--- config.mk ---
export PLATFORM = asap7
export DESIGN_NAME = branch_resolve_flat
export DESIGN_NICKNAME = d
export VERILOG_FILES = /design/src/rtl/branch_resolve_if.sv /design/src/rtl/branch_resolve.sv /design/src/flat_wrapper.sv
export SDC_FILE = /design/constraint.sdc
export NUM_CORES = 1
export LEC_CHECK = 0
export BUFFER_PORTS_ARGS = -buffer_cell BUFx2_ASAP7_75t_R
export CORE_UTILIZATION = 52
export CORNER = WC
export DETAILED_ROUTE_END_ITERATION = 8
export GPL_TIMING_DRIVEN = 0
export PLACE_DENSITY_LB_ADDON = 0.3
export SLEW_MARGIN = 10
export SYNTH_ARGS = -nofsm -noshare
export SYNTH_HDL_FRONTEND = slang
export SYNTH_SLANG_ARGS = --single-unit
--- constraint.sdc ---
# times in ps, capacitances in fF
create_clock -name clk -period 630 [get_ports clk]
set_input_delay 31.5 -clock clk [delete_from_list [all_inputs] [get_ports clk]]
set_output_delay 31.5 -clock clk [all_outputs]
set_load 1 [all_outputs]
--- src/rtl/branch_resolve_if.sv ---
// Branch request, redirect handshake and resolution status between the ALU
// compare path (master) and the branch resolution unit (slave).
interface branch_resolve_if;
    logic        br_valid;
    logic        br_ready;
    logic [31:0] br_pc;
    logic [15:0] br_imm;
    logic        br_invert;
    logic        br_always;
    logic [31:0] cmp_s;
    logic        redirect_valid;
    logic        redirect_ready;
    logic [31:0] redirect_pc;
    logic        flush;
    logic        resolved;
    logic        resolved_taken;

    modport master (
        output br_valid, br_pc, br_imm, br_invert, br_always, cmp_s, redirect_ready,
        input  br_ready, redirect_valid, redirect_pc, flush, resolved, resolved_taken
    );

    modport slave (
        input  br_valid, br_pc, br_imm, br_invert, br_always, cmp_s, redirect_ready,
        output br_ready, redirect_valid, redirect_pc, flush, resolved, resolved_taken
    );
endinterface

--- src/rtl/branch_resolve.sv ---
// Sequential branch resolution: decides taken/not-taken from a latched compare
// word, redirects fetch on taken branches and then holds a flush window.
module branch_resolve #(
    parameter int FLUSH_CYCLES = 1,
    parameter int CNT_W        = 16
) (
    input  logic                 clk,
    input  logic                 reset,
    branch_resolve_if.slave      bus,
    output logic [CNT_W-1:0]     branch_count,
    output logic [CNT_W-1:0]     taken_count
);

    localparam logic [1:0] ST_IDLE     = 2'd0;
    localparam logic [1:0] ST_RESOLVE  = 2'd1;
    localparam logic [1:0] ST_REDIRECT = 2'd2;
    localparam logic [1:0] ST_FLUSH    = 2'd3;

    localparam int              FC_W    = (FLUSH_CYCLES > 0) ? $clog2(FLUSH_CYCLES + 1) : 1;
    localparam logic [FC_W-1:0] FC_LOAD = FC_W'(FLUSH_CYCLES);

    logic [1:0]       state_q, state_d;
    logic [31:0]      pc_q, pc_d;
    logic [15:0]      imm_q, imm_d;
    logic             invert_q, invert_d;
    logic             br_always_q, br_always_d;
    logic             cmp_nz_q, cmp_nz_d;
    logic [31:0]      redirect_pc_q, redirect_pc_d;
    logic             resolved_q, resolved_d;
    logic             resolved_taken_q, resolved_taken_d;
    logic [CNT_W-1:0] branch_count_q, branch_count_d;
    logic [CNT_W-1:0] taken_count_q, taken_count_d;
    logic [FC_W-1:0]  flush_cnt_q, flush_cnt_d;

    logic [31:0] offset;
    logic [31:0] target;
    logic        taken;

    // Word offset: immediate shifted left by two and sign-extended to 32 bits.
    genvar gi;
    generate
        for (gi = 0; gi < 32; gi++) begin : g_offset
            if (gi < 2) begin : g_zero
                assign offset[gi] = 1'b0;
            end else if (gi < 18) begin : g_imm
                assign offset[gi] = imm_q[gi-2];
            end else begin : g_sign
                assign offset[gi] = imm_q[15];
            end
        end
    endgenerate

    assign target = pc_q + 32'd4 + offset;
    assign taken  = br_always_q | (cmp_nz_q ^ invert_q);

    always_comb begin
        state_d          = state_q;
        pc_d             = pc_q;
        imm_d            = imm_q;
        invert_d         = invert_q;
        br_always_d      = br_always_q;
        cmp_nz_d         = cmp_nz_q;
        redirect_pc_d    = redirect_pc_q;
        resolved_d       = 1'b0;
        resolved_taken_d = resolved_taken_q;
        branch_count_d   = branch_count_q;
        taken_count_d    = taken_count_q;
        flush_cnt_d      = flush_cnt_q;

        case (state_q)
            ST_IDLE: begin
                if (bus.br_valid) begin
                    pc_d        = bus.br_pc;
                    imm_d       = bus.br_imm;
                    invert_d    = bus.br_invert;
                    br_always_d = bus.br_always;
                    cmp_nz_d    = |bus.cmp_s;
                    state_d     = ST_RESOLVE;
                end
            end
            ST_RESOLVE: begin
                resolved_d       = 1'b1;
                resolved_taken_d = taken;
                branch_count_d   = branch_count_q + 1'b1;
                taken_count_d    = taken_count_q + {{(CNT_W-1){1'b0}}, taken};
                if (taken) begin
                    redirect_pc_d = target;
                    state_d       = ST_REDIRECT;
                end else begin
                    state_d = ST_IDLE;
                end
            end
            ST_REDIRECT: begin
                if (bus.redirect_ready) begin
                    if (FLUSH_CYCLES > 0) begin
                        flush_cnt_d = FC_LOAD;
                        state_d     = ST_FLUSH;
                    end else begin
                        state_d = ST_IDLE;
                    end
                end
            end
            default: begin
                // Counter holds the flush cycles still to come, including this one.
                flush_cnt_d = flush_cnt_q - 1'b1;
                if (flush_cnt_q <= FC_W'(1)) begin
                    state_d = ST_IDLE;
                end
            end
        endcase
    end

    always_ff @(posedge clk) begin
        if (reset) begin
            state_q          <= ST_IDLE;
            pc_q             <= '0;
            imm_q            <= '0;
            invert_q         <= 1'b0;
            br_always_q      <= 1'b0;
            cmp_nz_q         <= 1'b0;
            redirect_pc_q    <= '0;
            resolved_q       <= 1'b0;
            resolved_taken_q <= 1'b0;
            branch_count_q   <= '0;
            taken_count_q    <= '0;
            flush_cnt_q      <= '0;
        end else begin
            state_q          <= state_d;
            pc_q             <= pc_d;
            imm_q            <= imm_d;
            invert_q         <= invert_d;
            br_always_q      <= br_always_d;
            cmp_nz_q         <= cmp_nz_d;
            redirect_pc_q    <= redirect_pc_d;
            resolved_q       <= resolved_d;
            resolved_taken_q <= resolved_taken_d;
            branch_count_q   <= branch_count_d;
            taken_count_q    <= taken_count_d;
            flush_cnt_q      <= flush_cnt_d;
        end
    end

    assign bus.br_ready       = (state_q == ST_IDLE);
    assign bus.redirect_valid = (state_q == ST_REDIRECT);
    assign bus.flush          = (state_q == ST_FLUSH);
    assign bus.redirect_pc    = redirect_pc_q;
    assign bus.resolved       = resolved_q;
    assign bus.resolved_taken = resolved_taken_q;
    assign branch_count       = branch_count_q;
    assign taken_count        = taken_count_q;

endmodule

--- src/flat_wrapper.sv ---
// flat-port wrapper written by rule: the top's interface ports become plain ports
module branch_resolve_flat 
#(
    parameter int FLUSH_CYCLES = 1,
    parameter int CNT_W        = 16
)
  (clk, reset, branch_count, taken_count, bus_br_valid, bus_br_pc, bus_br_imm, bus_br_invert, bus_br_always, bus_cmp_s, bus_redirect_ready, bus_br_ready, bus_redirect_valid, bus_redirect_pc, bus_flush, bus_resolved, bus_resolved_taken);
  branch_resolve_if bus_i ();
  input  logic clk;
  input  logic reset;
  output logic [CNT_W-1:0] branch_count;
  output logic [CNT_W-1:0] taken_count;
  input wire logic [$bits(bus_i.br_valid)-1:0] bus_br_valid;
  input wire logic [$bits(bus_i.br_pc)-1:0] bus_br_pc;
  input wire logic [$bits(bus_i.br_imm)-1:0] bus_br_imm;
  input wire logic [$bits(bus_i.br_invert)-1:0] bus_br_invert;
  input wire logic [$bits(bus_i.br_always)-1:0] bus_br_always;
  input wire logic [$bits(bus_i.cmp_s)-1:0] bus_cmp_s;
  input wire logic [$bits(bus_i.redirect_ready)-1:0] bus_redirect_ready;
  output wire logic [$bits(bus_i.br_ready)-1:0] bus_br_ready;
  output wire logic [$bits(bus_i.redirect_valid)-1:0] bus_redirect_valid;
  output wire logic [$bits(bus_i.redirect_pc)-1:0] bus_redirect_pc;
  output wire logic [$bits(bus_i.flush)-1:0] bus_flush;
  output wire logic [$bits(bus_i.resolved)-1:0] bus_resolved;
  output wire logic [$bits(bus_i.resolved_taken)-1:0] bus_resolved_taken;
  assign bus_i.br_valid = bus_br_valid;
  assign bus_i.br_pc = bus_br_pc;
  assign bus_i.br_imm = bus_br_imm;
  assign bus_i.br_invert = bus_br_invert;
  assign bus_i.br_always = bus_br_always;
  assign bus_i.cmp_s = bus_cmp_s;
  assign bus_i.redirect_ready = bus_redirect_ready;
  assign bus_br_ready = bus_i.br_ready;
  assign bus_redirect_valid = bus_i.redirect_valid;
  assign bus_redirect_pc = bus_i.redirect_pc;
  assign bus_flush = bus_i.flush;
  assign bus_resolved = bus_i.resolved;
  assign bus_resolved_taken = bus_i.resolved_taken;
  branch_resolve #(.FLUSH_CYCLES(FLUSH_CYCLES), .CNT_W(CNT_W)) u_core (.clk(clk), .reset(reset), .bus(bus_i), .branch_count(branch_count), .taken_count(taken_count));
endmodule
# Word-level counts from Yosys, hierarchy flattened
# Cells that the tools add are included.
# word_totals
register_bits	119
input_bits	86
output_inout_bits	69
wordCells	32
# classes
add_sub_neg	4
eq_ne	5
mux	5
n_bitwise	2
reduce_logical	5
# op_table
operator	count
32-bit by 3-bit adder with 32-bit output (second input constant)	1
32-bit adder	1
32-bit OR reduction	1
16-bit by 1-bit adder with 16-bit output	1
16-bit by 1-bit adder with 16-bit output (second input constant)	1
2-bit 2-to-1 mux	3
2-bit one-hot mux with 3 select lines	1
2-bit AND reduction	3
2-bit == test (second input constant)	2
2-bit inequality test (second input constant)	2
2-bit by 1-bit == test with 1-bit output (second input constant)	1
2-bit zero test	1
1-bit 2-to-1 mux	1
1-bit OR	1
1-bit XOR	1

# Longest topological paths before layout
# Gate-level depths: netlist of the first run.
# logic_depth
depth_word	4
depth_mapped	12
depth_no_buf	11

# Worst setup path after synthesis of the first run
# Ideal clock, no wire load.
# synth_path
path_type	flip-flop to flip-flop
from	reg u_core.pc_q[15]
to	reg u_core.redirect_pc_q[31], in the netlist u_core.bus.redirect_pc[31]
setup_time_ps	30.3
t_arrival_ps	596.6
required_time_ps	599.7
path_slack_ps	3.2
path_stages_with_launch	13
n_path_buf	1
period_less_slack_ps	626.8
path_cell_list	DFFHQNx1 -> OR2x2 -> INVx1 -> FAx1 -> BUFx2 -> OR3x1 -> OA22x2 -> AOI221x1 -> AO221x1 -> AO221x1 -> AO31x2 -> XNOR2x2 -> OAI22x1
# synth_via
elab_chain_len	2
# synth_rtl
element	line	rtl
start, declared	branch_resolve.sv:23	logic [31:0] pc_q, pc_d;
start signal, assigned	branch_resolve.sv:129	pc_q <= pc_d;
32-bit by 3-bit adder with 32-bit output	branch_resolve.sv:53	assign target = pc_q + 32'd4 + offset;
32-bit adder	branch_resolve.sv:53	
end signal, assigned	branch_resolve.sv:134	redirect_pc_q <= redirect_pc_d;
end, declared	branch_resolve.sv:28	logic [31:0] redirect_pc_q, redirect_pc_d;
# No other way between the ends.
# A chain may end at the register's enable or synchronous reset.

# Worst setup path in the final report of the first run
# layout_path
from	reg u_core.state_q[1]
to	reg u_core.branch_count_q[15], in the netlist u_core.branch_count[15]
# layout_via
elab_chain_len	1
# layout_rtl
element	line	rtl
start, declared	branch_resolve.sv:22	logic [1:0] state_q, state_d;
start signal, assigned	branch_resolve.sv:128	state_q <= state_d;
2-bit by 1-bit == test with 1-bit output	branch_resolve.sv:70	case (state_q)
end signal, assigned	branch_resolve.sv:137	branch_count_q <= branch_count_d;
end, declared	branch_resolve.sv:31	logic [CNT_W-1:0] branch_count_q, branch_count_d;
# No other way between the ends.

==> results_dict.tcl, run 1 <==
set metrics [dict create \
    cellLeakagePower_nw 1920 \
    ys.flop_type "DFFHQNx1" \
    insertion_delay_ps 127 \
    drc 0 \
    overflow 0 \
    setup_viol 0 \
    crit_path_end_kind "flop" \
    fin_tns_setup_ps 0 \
    clockBufferDepth 2 \
    clk_pin_slew_ps 25 \
    cts_tree "done" \
    die_y_um 17.2 \
    gp_congestion 0.590 \
    holdPathEnd "u_core.pc_q[8]$_SDFFE_PP0P_" \
    dp_hpwl_mm 2.05 \
    h-tree-depth 4 \
    drt_wl_total_mm 2.66 \
    fin_ws_ps 13.3 \
    syn2layout_area_growth_pct 21.7 \
    worstPathRequired_ps 732 \
    dr.first_iter.drc_count 168 \
    dp_slack_ps -39.4 \
    syn_area_um2 120 \
    antenna_cells 0 \
    drtAntennaViolNets 0 \
    critPathMaxStageDelay_ps 104 \
    die_width_um 17.2 \
    portBuffers 154 \
    r2r_slack_ps 13 \
    ys_ff_latch 119 \
    p_total_mw 0.605 \
    max_slew_margin 0.468 \
    place_inst 1246 \
    hold_class "input pin to flop" \
    powerDensity_mw_per_mm2 4140 \
    reg2reg_to "u_core.branch_count[15]$_SDFFE_PP0P_" \
    start_kind "flop" \
    grt_max_degree 17 \
    rsz0062_at_grt "true" \
    wl_m2_mm 1.04 \
    cp_max_fo 6 \
    initial_core_util 0.534 \
    final_hold_viol_count 0 \
    numCtsBuffers 17 \
    cts_sinks 119 \
    path_common_cell "OR5x1" \
    r2r_start "u_core.state_q[1]$_SDFFE_PP0P_" \
    yosys.area_share.xor_xnor 0.103 \
    vias 9628 \
    core_area_um2 225 \
    async_flop_share 0 \
    die-area_um2 295 \
    wl_m4_um 250 \
    cap_violations 0 \
    grt_pass1_wl_mm 4.15 \
    syn_nets 1070 \
    synth-seq-area-share 0.289 \
    crit_chain "INVx1 > OR5x1 > OR2x2 > OR5x1 > OR4x1 > OR3x1 > OAI21x1 > AND3x2" \
    rows 55 \
    grt_use_total 0.107 \
    grt_pass1_vias 8722 \
    min-delay-start "bus_br_pc[8]" \
    yosys.area_share.adder 0.00669 \
    fin_skew_ps 10.1 \
    fillerInstances 1195 \
    crit_buf_inv 1 \
    slew_violations 0 \
    drtPass1Iterations 4 \
    cpMaxStageDelayCell "DFFHQNx1" \
    ir_drop_mv 1.83 \
    synth-simple-area-share 0.242 \
    num-nets-final 1314 \
    crit_type "flop to flop" \
    fin_crit_sh 0.979 \
    synthCells 982 \
    status "completed" \
    via_per_inst 7.14 \
    utilization 0.650 \
    tightest_slew_ps 170 \
    drive_gt1_frac 0.525 \
    min_path_cells 4 \
    min_period_ps 617 \
    synth_warnings 1 \
    synth.distinct_cells 39 \
    synth_comb_area_leader "compound AO/OA/AOI/OAI gates" \
    fin_cells 1349 \
    path_delay_family "simple AND/OR/NAND/NOR gates" \
    io_pins 155 \
    root_buffer "BUFx4" \
    syn_avg_cell_area_um2 0.122 \
    dr_wl_m3_mm 1.26 \
    synth-compound-area-share 0.244 \
    arrival_ps 719 \
    detail_route.wl_per_cell_um 1.97 \
    reg2regPathDepth 8 \
    fmax_ghz 1.62 \
]
==> cell families (layout without fill, tap and decap cells) <==
group                      Yosys count  count (layout)
and+or+nand+nor                    317             317
AOI/OAI and AO/OA                  241             241
buffers and inverters              223             480
DFF                                119             119
xor gates and xnor gates            77              77
adders and majority gates            5               5
==> synthesized netlist by cell type, types with 5 or more instances <==
cell / count / area [um2]
AO21x1: 44 / 3.85
XNOR2x2: 60 / 9.62
DFFHQNx1: 119 / 34.7
OA21x2: 20 / 2.04
OR3x1: 35 / 3.06
BUFx2: 124 / 9.04
OA22x2: 5 / 0.729
OR5x1: 8 / 0.933
AOI211x1: 11 / 1.92
OR2x2: 31 / 2.71
AOI21x1: 18 / 2.10
INVx1: 95 / 4.16
OR4x1: 26 / 2.65
AND2x2: 34 / 2.97
OA31x2: 8 / 1.75
XOR2x2: 16 / 2.57
OA211x2: 80 / 9.33
AND3x1: 40 / 3.50
OAI22x1: 11 / 1.60
AND4x1: 17 / 1.74
NOR2x1: 34 / 2.97
AO221x1: 5 / 0.729
OAI21x1: 24 / 2.80
NAND2x1: 85 / 7.44
==> cell type report <==
| class | instances | area [um2] | area share |
|---|---|---|---|
| Multi-Input combinational cell | 640 | 71.4 | 0.490 |
| Tap cell | 110 | 3.21 | 0.0220 |
| Inverter | 95 | 4.20 | 0.0288 |
| Buffer | 128 | 9.67 | 0.0662 |
| Sequential cell | 119 | 34.7 | 0.238 |
| Clock inverter | 11 | 1.81 | 0.0124 |
| Clock buffer | 21 | 4.52 | 0.0310 |
| Timing Repair Buffer | 225 | 16.4 | 0.112 |
==> through the flow <==
stage	hold slack, ps	instance area (um2)
after global routing	0.584	146
final	6.61	146
after detailed placement	76.6	134
after global placement	76.4	134
after CTS	5.67	145
after floorplan	45.0	120
==> power by group <==
| part | switching [mW] | internal [mW] |
|---|---|---|
| registers | 0.00975 | 0.195 |
| clock network | 0.0869 | 0.129 |
| logic | 0.0863 | 0.0963 |
==> routing by layer <==
layer	track usage	share of wire	up-vias
M6	0	0	0
M1	-	-	3801
M3	0.212	0.47	566
M4	0.0269	0.094	119
M2	0.251	0.39	5142
M5	0.0332	0.040	0
M7	0	0	-
==> layout by cell type, fill, tap and decap left out, types with 5 or more instances in the layout <==
cell | synthesis | layout
BUFx2 | 124 | 347
DFFHQNx1 | 119 | 119
INVx1 | 95 | 92
NAND2x1 | 85 | 85
OA211x2 | 80 | 80
XNOR2x2 | 60 | 60
AO21x1 | 44 | 44
AND3x1 | 40 | 40
OR3x1 | 35 | 35
NOR2x1 | 34 | 34
AND2x2 | 34 | 34
OR2x2 | 31 | 31
OR4x1 | 26 | 26
OAI21x1 | 24 | 24
OA21x2 | 20 | 20
AOI21x1 | 18 | 18
AND4x1 | 17 | 17
BUFx10 | 0 | 17
XOR2x2 | 16 | 16
AOI211x1 | 11 | 11
OAI22x1 | 11 | 11
OA31x2 | 8 | 8
OR5x1 | 8 | 8
OA22x2 | 5 | 5
AO221x1 | 5 | 5
==> registers in the layout, summed over array words and instances (netlist names) <==
register	count
u_core.taken_count	16
u_core.invert_q	1
u_core.bus.resolved_taken	1
u_core.bus.redirect_pc	32
u_core.state_q	2
u_core.pc_q	32
u_core.cmp_nz_q	1
u_core.bus.resolved	1
u_core.branch_count	16
u_core.br_always_q	1
u_core.imm_q	16
==> worst reg2reg max path, delay by kind of cell (launching register included) <==
| family | cells | stage delay [ps] |
|---|---|---|
| and+or+nand+nor | 6 | 420 |
| DFF | 1 | 104 |
| AOI/OAI and AO/OA | 1 | 24 |
| buffers and inverters | 1 | 46 |
==> worst max path at each step <==
stage,startpoint,end,slack (ps),depth (start not counted)
final,u_core.state_q[1]$_SDFFE_PP0P_,u_core.branch_count[15]$_SDFFE_PP0P_,13,8
after global routing,u_core.pc_q[15]$_SDFFE_PP0P_,u_core.bus.redirect_pc[31]$_SDFFE_PP0P_,-3,12
after CTS,u_core.pc_q[15]$_SDFFE_PP0P_,u_core.bus.redirect_pc[31]$_SDFFE_PP0P_,1,12
after detailed placement,u_core.pc_q[15]$_SDFFE_PP0P_,u_core.bus.redirect_pc[31]$_SDFFE_PP0P_,-39,12
after global placement,u_core.pc_q[15]$_SDFFE_PP0P_,u_core.bus.redirect_pc[31]$_SDFFE_PP0P_,-35,12
after floorplan,u_core.pc_q[15]$_SDFFE_PP0P_,u_core.bus.redirect_pc[31]$_SDFFE_PP0P_,3,12
==> timing repair <==
item,4_1_cts,5_1_grt
endpoints found under the hold margin,56,0
pin swaps,1,5
setup endpoints to repair,1,5
gates resized for setup,3,3
hold buffers,55,0
setup buffers,3,13
Note: power is estimated with default switching activity, not from simulation.
==> run 2, diff against run 1 <==
Settings changed: CORE_ASPECT_RATIO set to 1.4, CORE_UTILIZATION 52 to 55.
Clock period 630 ps to 585 ps, I/O delays scaled along.
==> run 2 against run 1 <==
Compared with the run above: the flow now finishes with violations (negative setup slack); highest routed layer unchanged; sequential share of layout area down 0.15 points; critical path depth up 4; clock-buffer cell count up 5; worst hold slack better by 0.48 ps; cell area up 0.64%; power up 8.6%; cell count up 2.0%; combinational power up 8%; via count down 1.7%; largest cell class unchanged; largest power group unchanged; flip-flop and latch count unchanged.
==> results_dict.tcl, run 2 (synthesis gave the netlist of run 1 again) <==
set metrics [dict create \
    status "finished, violations left" \
    violations "negative setup slack" \
    clk_pin_slew_ps 24 \
    reg2reg_to "u_core.bus.redirect_pc[31]$_SDFFE_PP0P_" \
    layout_common_cells "356 x BUFx2, 119 x DFFHQNx1, 91 x INVx1" \
    setup_viol 1 \
    max_slew_margin 0.442 \
    detail_route.wl_per_cell_um 1.94 \
    ir_drop_mv 2.10 \
    num-nets-final 1323 \
    portBuffers 154 \
    initial_core_util 0.559 \
    dp_hpwl_mm 2.05 \
    grt_pass1_vias 8895 \
    layout_commonest_cell "BUFx2" \
    via_per_inst 6.88 \
    reg2regPathDepth 12 \
    h-tree-depth 4 \
    cellLeakagePower_nw 1940 \
    dp_slack_ps -71.5 \
    drc 0 \
    die-area_um2 282 \
    hold_class "input pin to flop" \
    tightest_slew_ps 179 \
    r2r_start "u_core.imm_q[13]$_SDFFE_PP0P_" \
    die_width_um 14.5 \
    gp_congestion 0.587 \
    overflow 0 \
    fmax_ghz 1.68 \
    insertion_delay_ps 125 \
    crit_type "flop to flop" \
    grt_pass1_wl_mm 4.19 \
    powerDensity_mw_per_mm2 4470 \
    holdPathEnd "u_core.imm_q[11]$_SDFFE_PP0P_" \
    drive_gt1_frac 0.530 \
    drt_wl_total_mm 2.68 \
    grt_use_total 0.115 \
    final_hold_viol_count 0 \
    drtAntennaViolNets 0 \
    min_path_cells 4 \
    min_period_ps 596 \
    cts_sinks 119 \
    grt_max_degree 17 \
    core_area_um2 215 \
    rows 64 \
    io_pins 155 \
    numCtsBuffers 17 \
    cts_tree "done" \
    fin_crit_sh 1.02 \
    fin_skew_ps 8.75 \
    vias 9468 \
    die_y_um 19.5 \
    r2r_slack_ps -11 \
    rsz0062_at_grt "true" \
    antenna_cells 0 \
    fin_ws_ps -10.9 \
    start_kind "flop" \
    clockBufferDepth 2 \
    arrival_ps 689 \
    fin_tns_setup_ps -10.9 \
    worstPathRequired_ps 678 \
    crit_path_end_kind "flop" \
    drtPass1Iterations 5 \
    dr.first_iter.drc_count 230 \
    cap_violations 0 \
    slew_violations 0 \
    root_buffer "BUFx4" \
    min-delay-start "bus_br_imm[11]" \
    syn2layout_area_growth_pct 22.5 \
    utilization 0.684 \
    cp_max_fo 3 \
    p_total_mw 0.657 \
]
run 2: cell types whose count changed in the layout (fill, tap and decap cells not counted), sizes merged:
cell,previous run,this run
BUF,374,388
CKINVDC,3,0
INV,103,101
run 2: per-layer routing:
metal | up-vias | routed length [um] | track usage
M1 | 3818 | - | -
M2 | 5020 | 914 | 0.230
M3 | 520 | 1420 | 0.257
M4 | 110 | 221 | 0.0268
M5 | 0 | 113 | 0.0403
M6 | 0 | 0 | 0
M7 | - | 0 | 0
run 2: area by class of cell:
type | instances | area, um2
Buffer | 128 | 9.72
Clock buffer | 26 | 5.41
Clock inverter | 6 | 0.525
Fill cell | 1190 | 67.7
Inverter | 95 | 4.21
Multi-Input combinational cell | 640 | 71.5
Sequential cell | 119 | 34.7
Tap cell | 128 | 3.73
Timing Repair Buffer | 234 | 17.1
run 2: where the power goes:
part / switching, mW / internal [mW] / leakage, nW / total, mW
clock network: 0.0828 / 0.156 / 121 / 0.238
registers: 0.0102 / 0.210 / 318 / 0.221
logic: 0.0929 / 0.103 / 1500 / 0.198
run 2: what timing repair did:
| action | CTS | global route |
|---|---|---|
| hold buffers | 55 | 0 |
| hold endpoints to repair | 56 | 0 |
| gates resized for setup | 4 | 2 |
| pin swaps | 10 | 9 |
| setup buffers | 18 | 7 |
| endpoints found under the setup margin | 10 | 8 |
run 2: worst max-delay path by stage:
stage / to / startpoint / depth (start not counted)
after floorplan: u_core.bus.redirect_pc[31]$_SDFFE_PP0P_ / u_core.imm_q[13]$_SDFFE_PP0P_ / 12
after global placement: u_core.bus.redirect_pc[31]$_SDFFE_PP0P_ / u_core.pc_q[15]$_SDFFE_PP0P_ / 12
after detailed placement: u_core.bus.redirect_pc[31]$_SDFFE_PP0P_ / u_core.pc_q[15]$_SDFFE_PP0P_ / 12
after CTS: u_core.bus.redirect_pc[31]$_SDFFE_PP0P_ / u_core.pc_q[15]$_SDFFE_PP0P_ / 12
after global routing: u_core.bus.redirect_pc[31]$_SDFFE_PP0P_ / u_core.pc_q[15]$_SDFFE_PP0P_ / 12
final: u_core.bus.redirect_pc[31]$_SDFFE_PP0P_ / u_core.imm_q[13]$_SDFFE_PP0P_ / 12
run 2: stage by stage:
| step | area (um2) | instances | hold WS, ps |
|---|---|---|---|
| finish | 147 | 1376 | 7.10 |
| global route | 147 | 1376 | 0.761 |
| CTS | 146 | 1369 | 3.85 |
| detailed placement | 135 | 1264 | 74.0 |
| global placement | 135 | 1264 | 73.3 |
| floorplan | 120 | 982 | 42.8 |
run 2: worst max-delay path: stages (launching register included):
cell and delay (ps):
DFFHQNx1 80, OR2x2 38, INVx2 13, FAx1 78, BUFx3 37, OR3x1 47
OA22x2 44, AOI221x1 22, AO221x1 43, AO221x1 50, AO31x2 37, XNOR2x2 54
OAI22x1 20
==> run 3, diff against run 2 <==
Settings changed: ABC_AREA set to 1.
==> run 3 against run 2 <==
Compared with the run above: the run now ends clean; area after synthesis fell by 3.4%; worst setup slack gained 46 ps; first-iteration DRC count decreased by 64%; worst hold slack better by 7.1 ps; flip-flop and latch count is the same; clock power down 2%; sequential share of layout area decreased by 0.21 points; largest cell class unchanged.
==> results_dict.tcl, run 3 <==
set metrics [dict create \
    h-tree-depth 4 \
    insertion_delay_ps 127 \
    status "completed" \
    setup_viol 0 \
    clockBufferDepth 2 \
    powerDensity_mw_per_mm2 4330 \
    hold_slack_ps 14.2 \
    dpl_cell_area_um2 131 \
    drtPass1Iterations 4 \
    fin_crit_sh 0.940 \
    synth-seq-area-share 0.300 \
    grt_use_total 0.119 \
    worstPathRequired_ps 691 \
    cpMaxStageDelayCell "DFFHQNx1" \
    dr.first_iter.drc_count 83 \
    layout_common_cells "344 x BUFx2, 150 x INVx1, 123 x OA21x2" \
    fillerInstances 1101 \
    syn_avg_cell_area_um2 0.120 \
    hold_class "input pin to flop" \
    ys.flop_type "DFFHQNx1" \
    layout_commonest_cell "BUFx2" \
    synth.distinct_cells 37 \
    post-route-cell-area_um2 148 \
    gp_congestion 0.602 \
    yosysTopAreaCell "DFFHQNx1" \
    cts_tree "done" \
    syn_nets 1050 \
    slew_violations 0 \
    drt_wl_total_mm 2.62 \
    numCtsBuffers 17 \
    overflow 0 \
    clk_pin_slew_ps 24 \
    detail_route.wl_per_cell_um 1.83 \
    max_slew_margin 0.624 \
    final_hold_viol_count 0 \
    cp_max_fo 4 \
    dr_wl_m3_mm 1.41 \
    ctsResizeCount 0 \
    synthCells 962 \
    die_width_um 14.3 \
    via_per_inst 6.41 \
    root_buffer "BUFx4" \
    grt_max_degree 17 \
    syn2layout_area_growth_pct 27.9 \
    critPathMaxStageDelay_ps 106 \
    drive_gt1_frac 0.487 \
    ys_ff_latch 119 \
    crit_path_end_kind "flop" \
    wl_m2_um 899 \
    ir_drop_mv 2.52 \
    path_delay_family "simple AND/OR/NAND/NOR gates" \
    grt_pass1_vias 8983 \
    crit_chain "NOR2x1 > FAx1 > INVx1 > NAND2x1 > NOR2x1 > NAND2x1 > OAI21x1 > XOR2x2 > OA21x2" \
    drc 0 \
    core_area_um2 208 \
    crit_buf_inv 1 \
    die_y_um 19.2 \
    synth_warnings 1 \
    syn_area_um2 116 \
    synth_area_leaders "DFFHQNx1 30%, OA21x2 11%, AOI21x1 11%, XOR2x2 7.3%, NOR2x1 6.3%" \
    drtAntennaViolNets 0 \
    cap_violations 0 \
    synth_most_common_cell "INVx1" \
    tightest_slew_ps 120 \
    rsz0062_at_grt "false" \
    synth_top_area_frac 0.300 \
    min_period_ps 550 \
    r2r_slack_ps 35 \
    die-area_um2 273 \
    vias 9185 \
    cellLeakagePower_nw 1940 \
    start_kind "flop" \
    p_total_mw 0.642 \
    num-nets-final 1382 \
    dp_hpwl_mm 1.95 \
    initial_core_util 0.558 \
    arrival_ps 655 \
    grt_pass1_wl_mm 4.16 \
    async_flop_share 0 \
    crit_type "flop to flop" \
    wl_m4_um 189 \
    fmax_ghz 1.82 \
    cts_sinks 119 \
    io_pins 155 \
    portBuffers 153 \
    synth_commonest_cells "150 x INVx1, 123 x OA21x2, 119 x DFFHQNx1" \
    rows 63 \
    antenna_cells 0 \
    fin_skew_ps 9.00 \
]
run 3: logic make-up (layout without fill, tap and decap cells):
kind of cell / count (synthesis) / in the layout / share of synthesized area
buf+inv: 194 / 539 / 0.0865
compound gates: 324 / 324 / 0.301
simple gates: 250 / 250 / 0.209
xor+xnor: 69 / 69 / 0.0959
fa+ha+maj: 6 / 6 / 0.00806
flops: 119 / 119 / 0.300
run 3: what timing repair did:
item / 4_1_cts / 5_1_grt
hold buffers: 158 / 0
setup buffers: 1 / 1
cloned: 0 / 0
endpoints found under the hold margin: 55 / 0
setup endpoints to repair: 14 / 1
pin swaps: 1 / 0
run 3: stage by stage:
stage / TNS [ps] / instances / util / setup slack [ps]
5_1_grt: 0 / 1433 / 0.714 / 6.17
4_1_cts: 0 / 1432 / 0.713 / 31.7
3_3_place_gp: -359 / 1241 / 0.630 / -44.3
2_1_floorplan: 0 / 962 / - / 5.58
3_5_place_dp: -390 / 1241 / 0.630 / -49.0
6_report: 0 / 1433 / 0.714 / 35.2
run 3: worst min-delay path: cells and delay by family:
kind | cells | cell delay (ps)
AOI/OAI and AO/OA | 1 | 28
and+or+nand+nor | 1 | 27
buffers and inverters | 3 | 77
run 3: area by class of cell:
| type | instances | area [um2] | area share |
|---|---|---|---|
| inverters | 159 | 7.17 | 0.0484 |
| clock inverters | 6 | 0.554 | 0.00374 |
| flip-flops and latches | 119 | 34.7 | 0.234 |
| plain buffers | 35 | 2.84 | 0.0192 |
| repair buffers | 313 | 22.8 | 0.154 |
| clock buffers | 26 | 5.23 | 0.0353 |
| multi-input cells | 649 | 71.2 | 0.480 |
| well taps | 126 | 3.67 | 0.0248 |
run 3: path summary, 6_finish.rpt:
kind / from / end / cells past startpoint
setup / recovery: u_core.pc_q[15]$_SDFFE_PP0P_ / u_core.bus.redirect_pc[17]$_SDFFE_PP0P_ / 9
hold / removal: bus_redirect_ready / u_core.state_q[0]$_SDFFE_PP0P_ / 5
setup reg to reg: u_core.pc_q[15]$_SDFFE_PP0P_ / u_core.bus.redirect_pc[17]$_SDFFE_PP0P_ / 9
hold reg to reg: u_core.taken_count[10]$_SDFFE_PP0P_ / u_core.taken_count[10]$_SDFFE_PP0P_ / 1
run 3: power breakdown:
group | internal, mW | switching (mW)
Combinational | 0.0924 | 0.0913
Clock | 0.150 | 0.0832
Sequential | 0.210 | 0.0133
run 3: layer usage:
| metal | share of wire | vias up | global-route usage |
|---|---|---|---|
| M4 | 0.072 | 114 | 0.0304 |
| M3 | 0.54 | 488 | 0.271 |
| M7 | 0.00076 | - | 0.000833 |
| M6 | 0 | 2 | 0.000227 |
| M2 | 0.34 | 4822 | 0.229 |
| M1 | - | 3757 | - |
| M5 | 0.046 | 2 | 0.0409 |
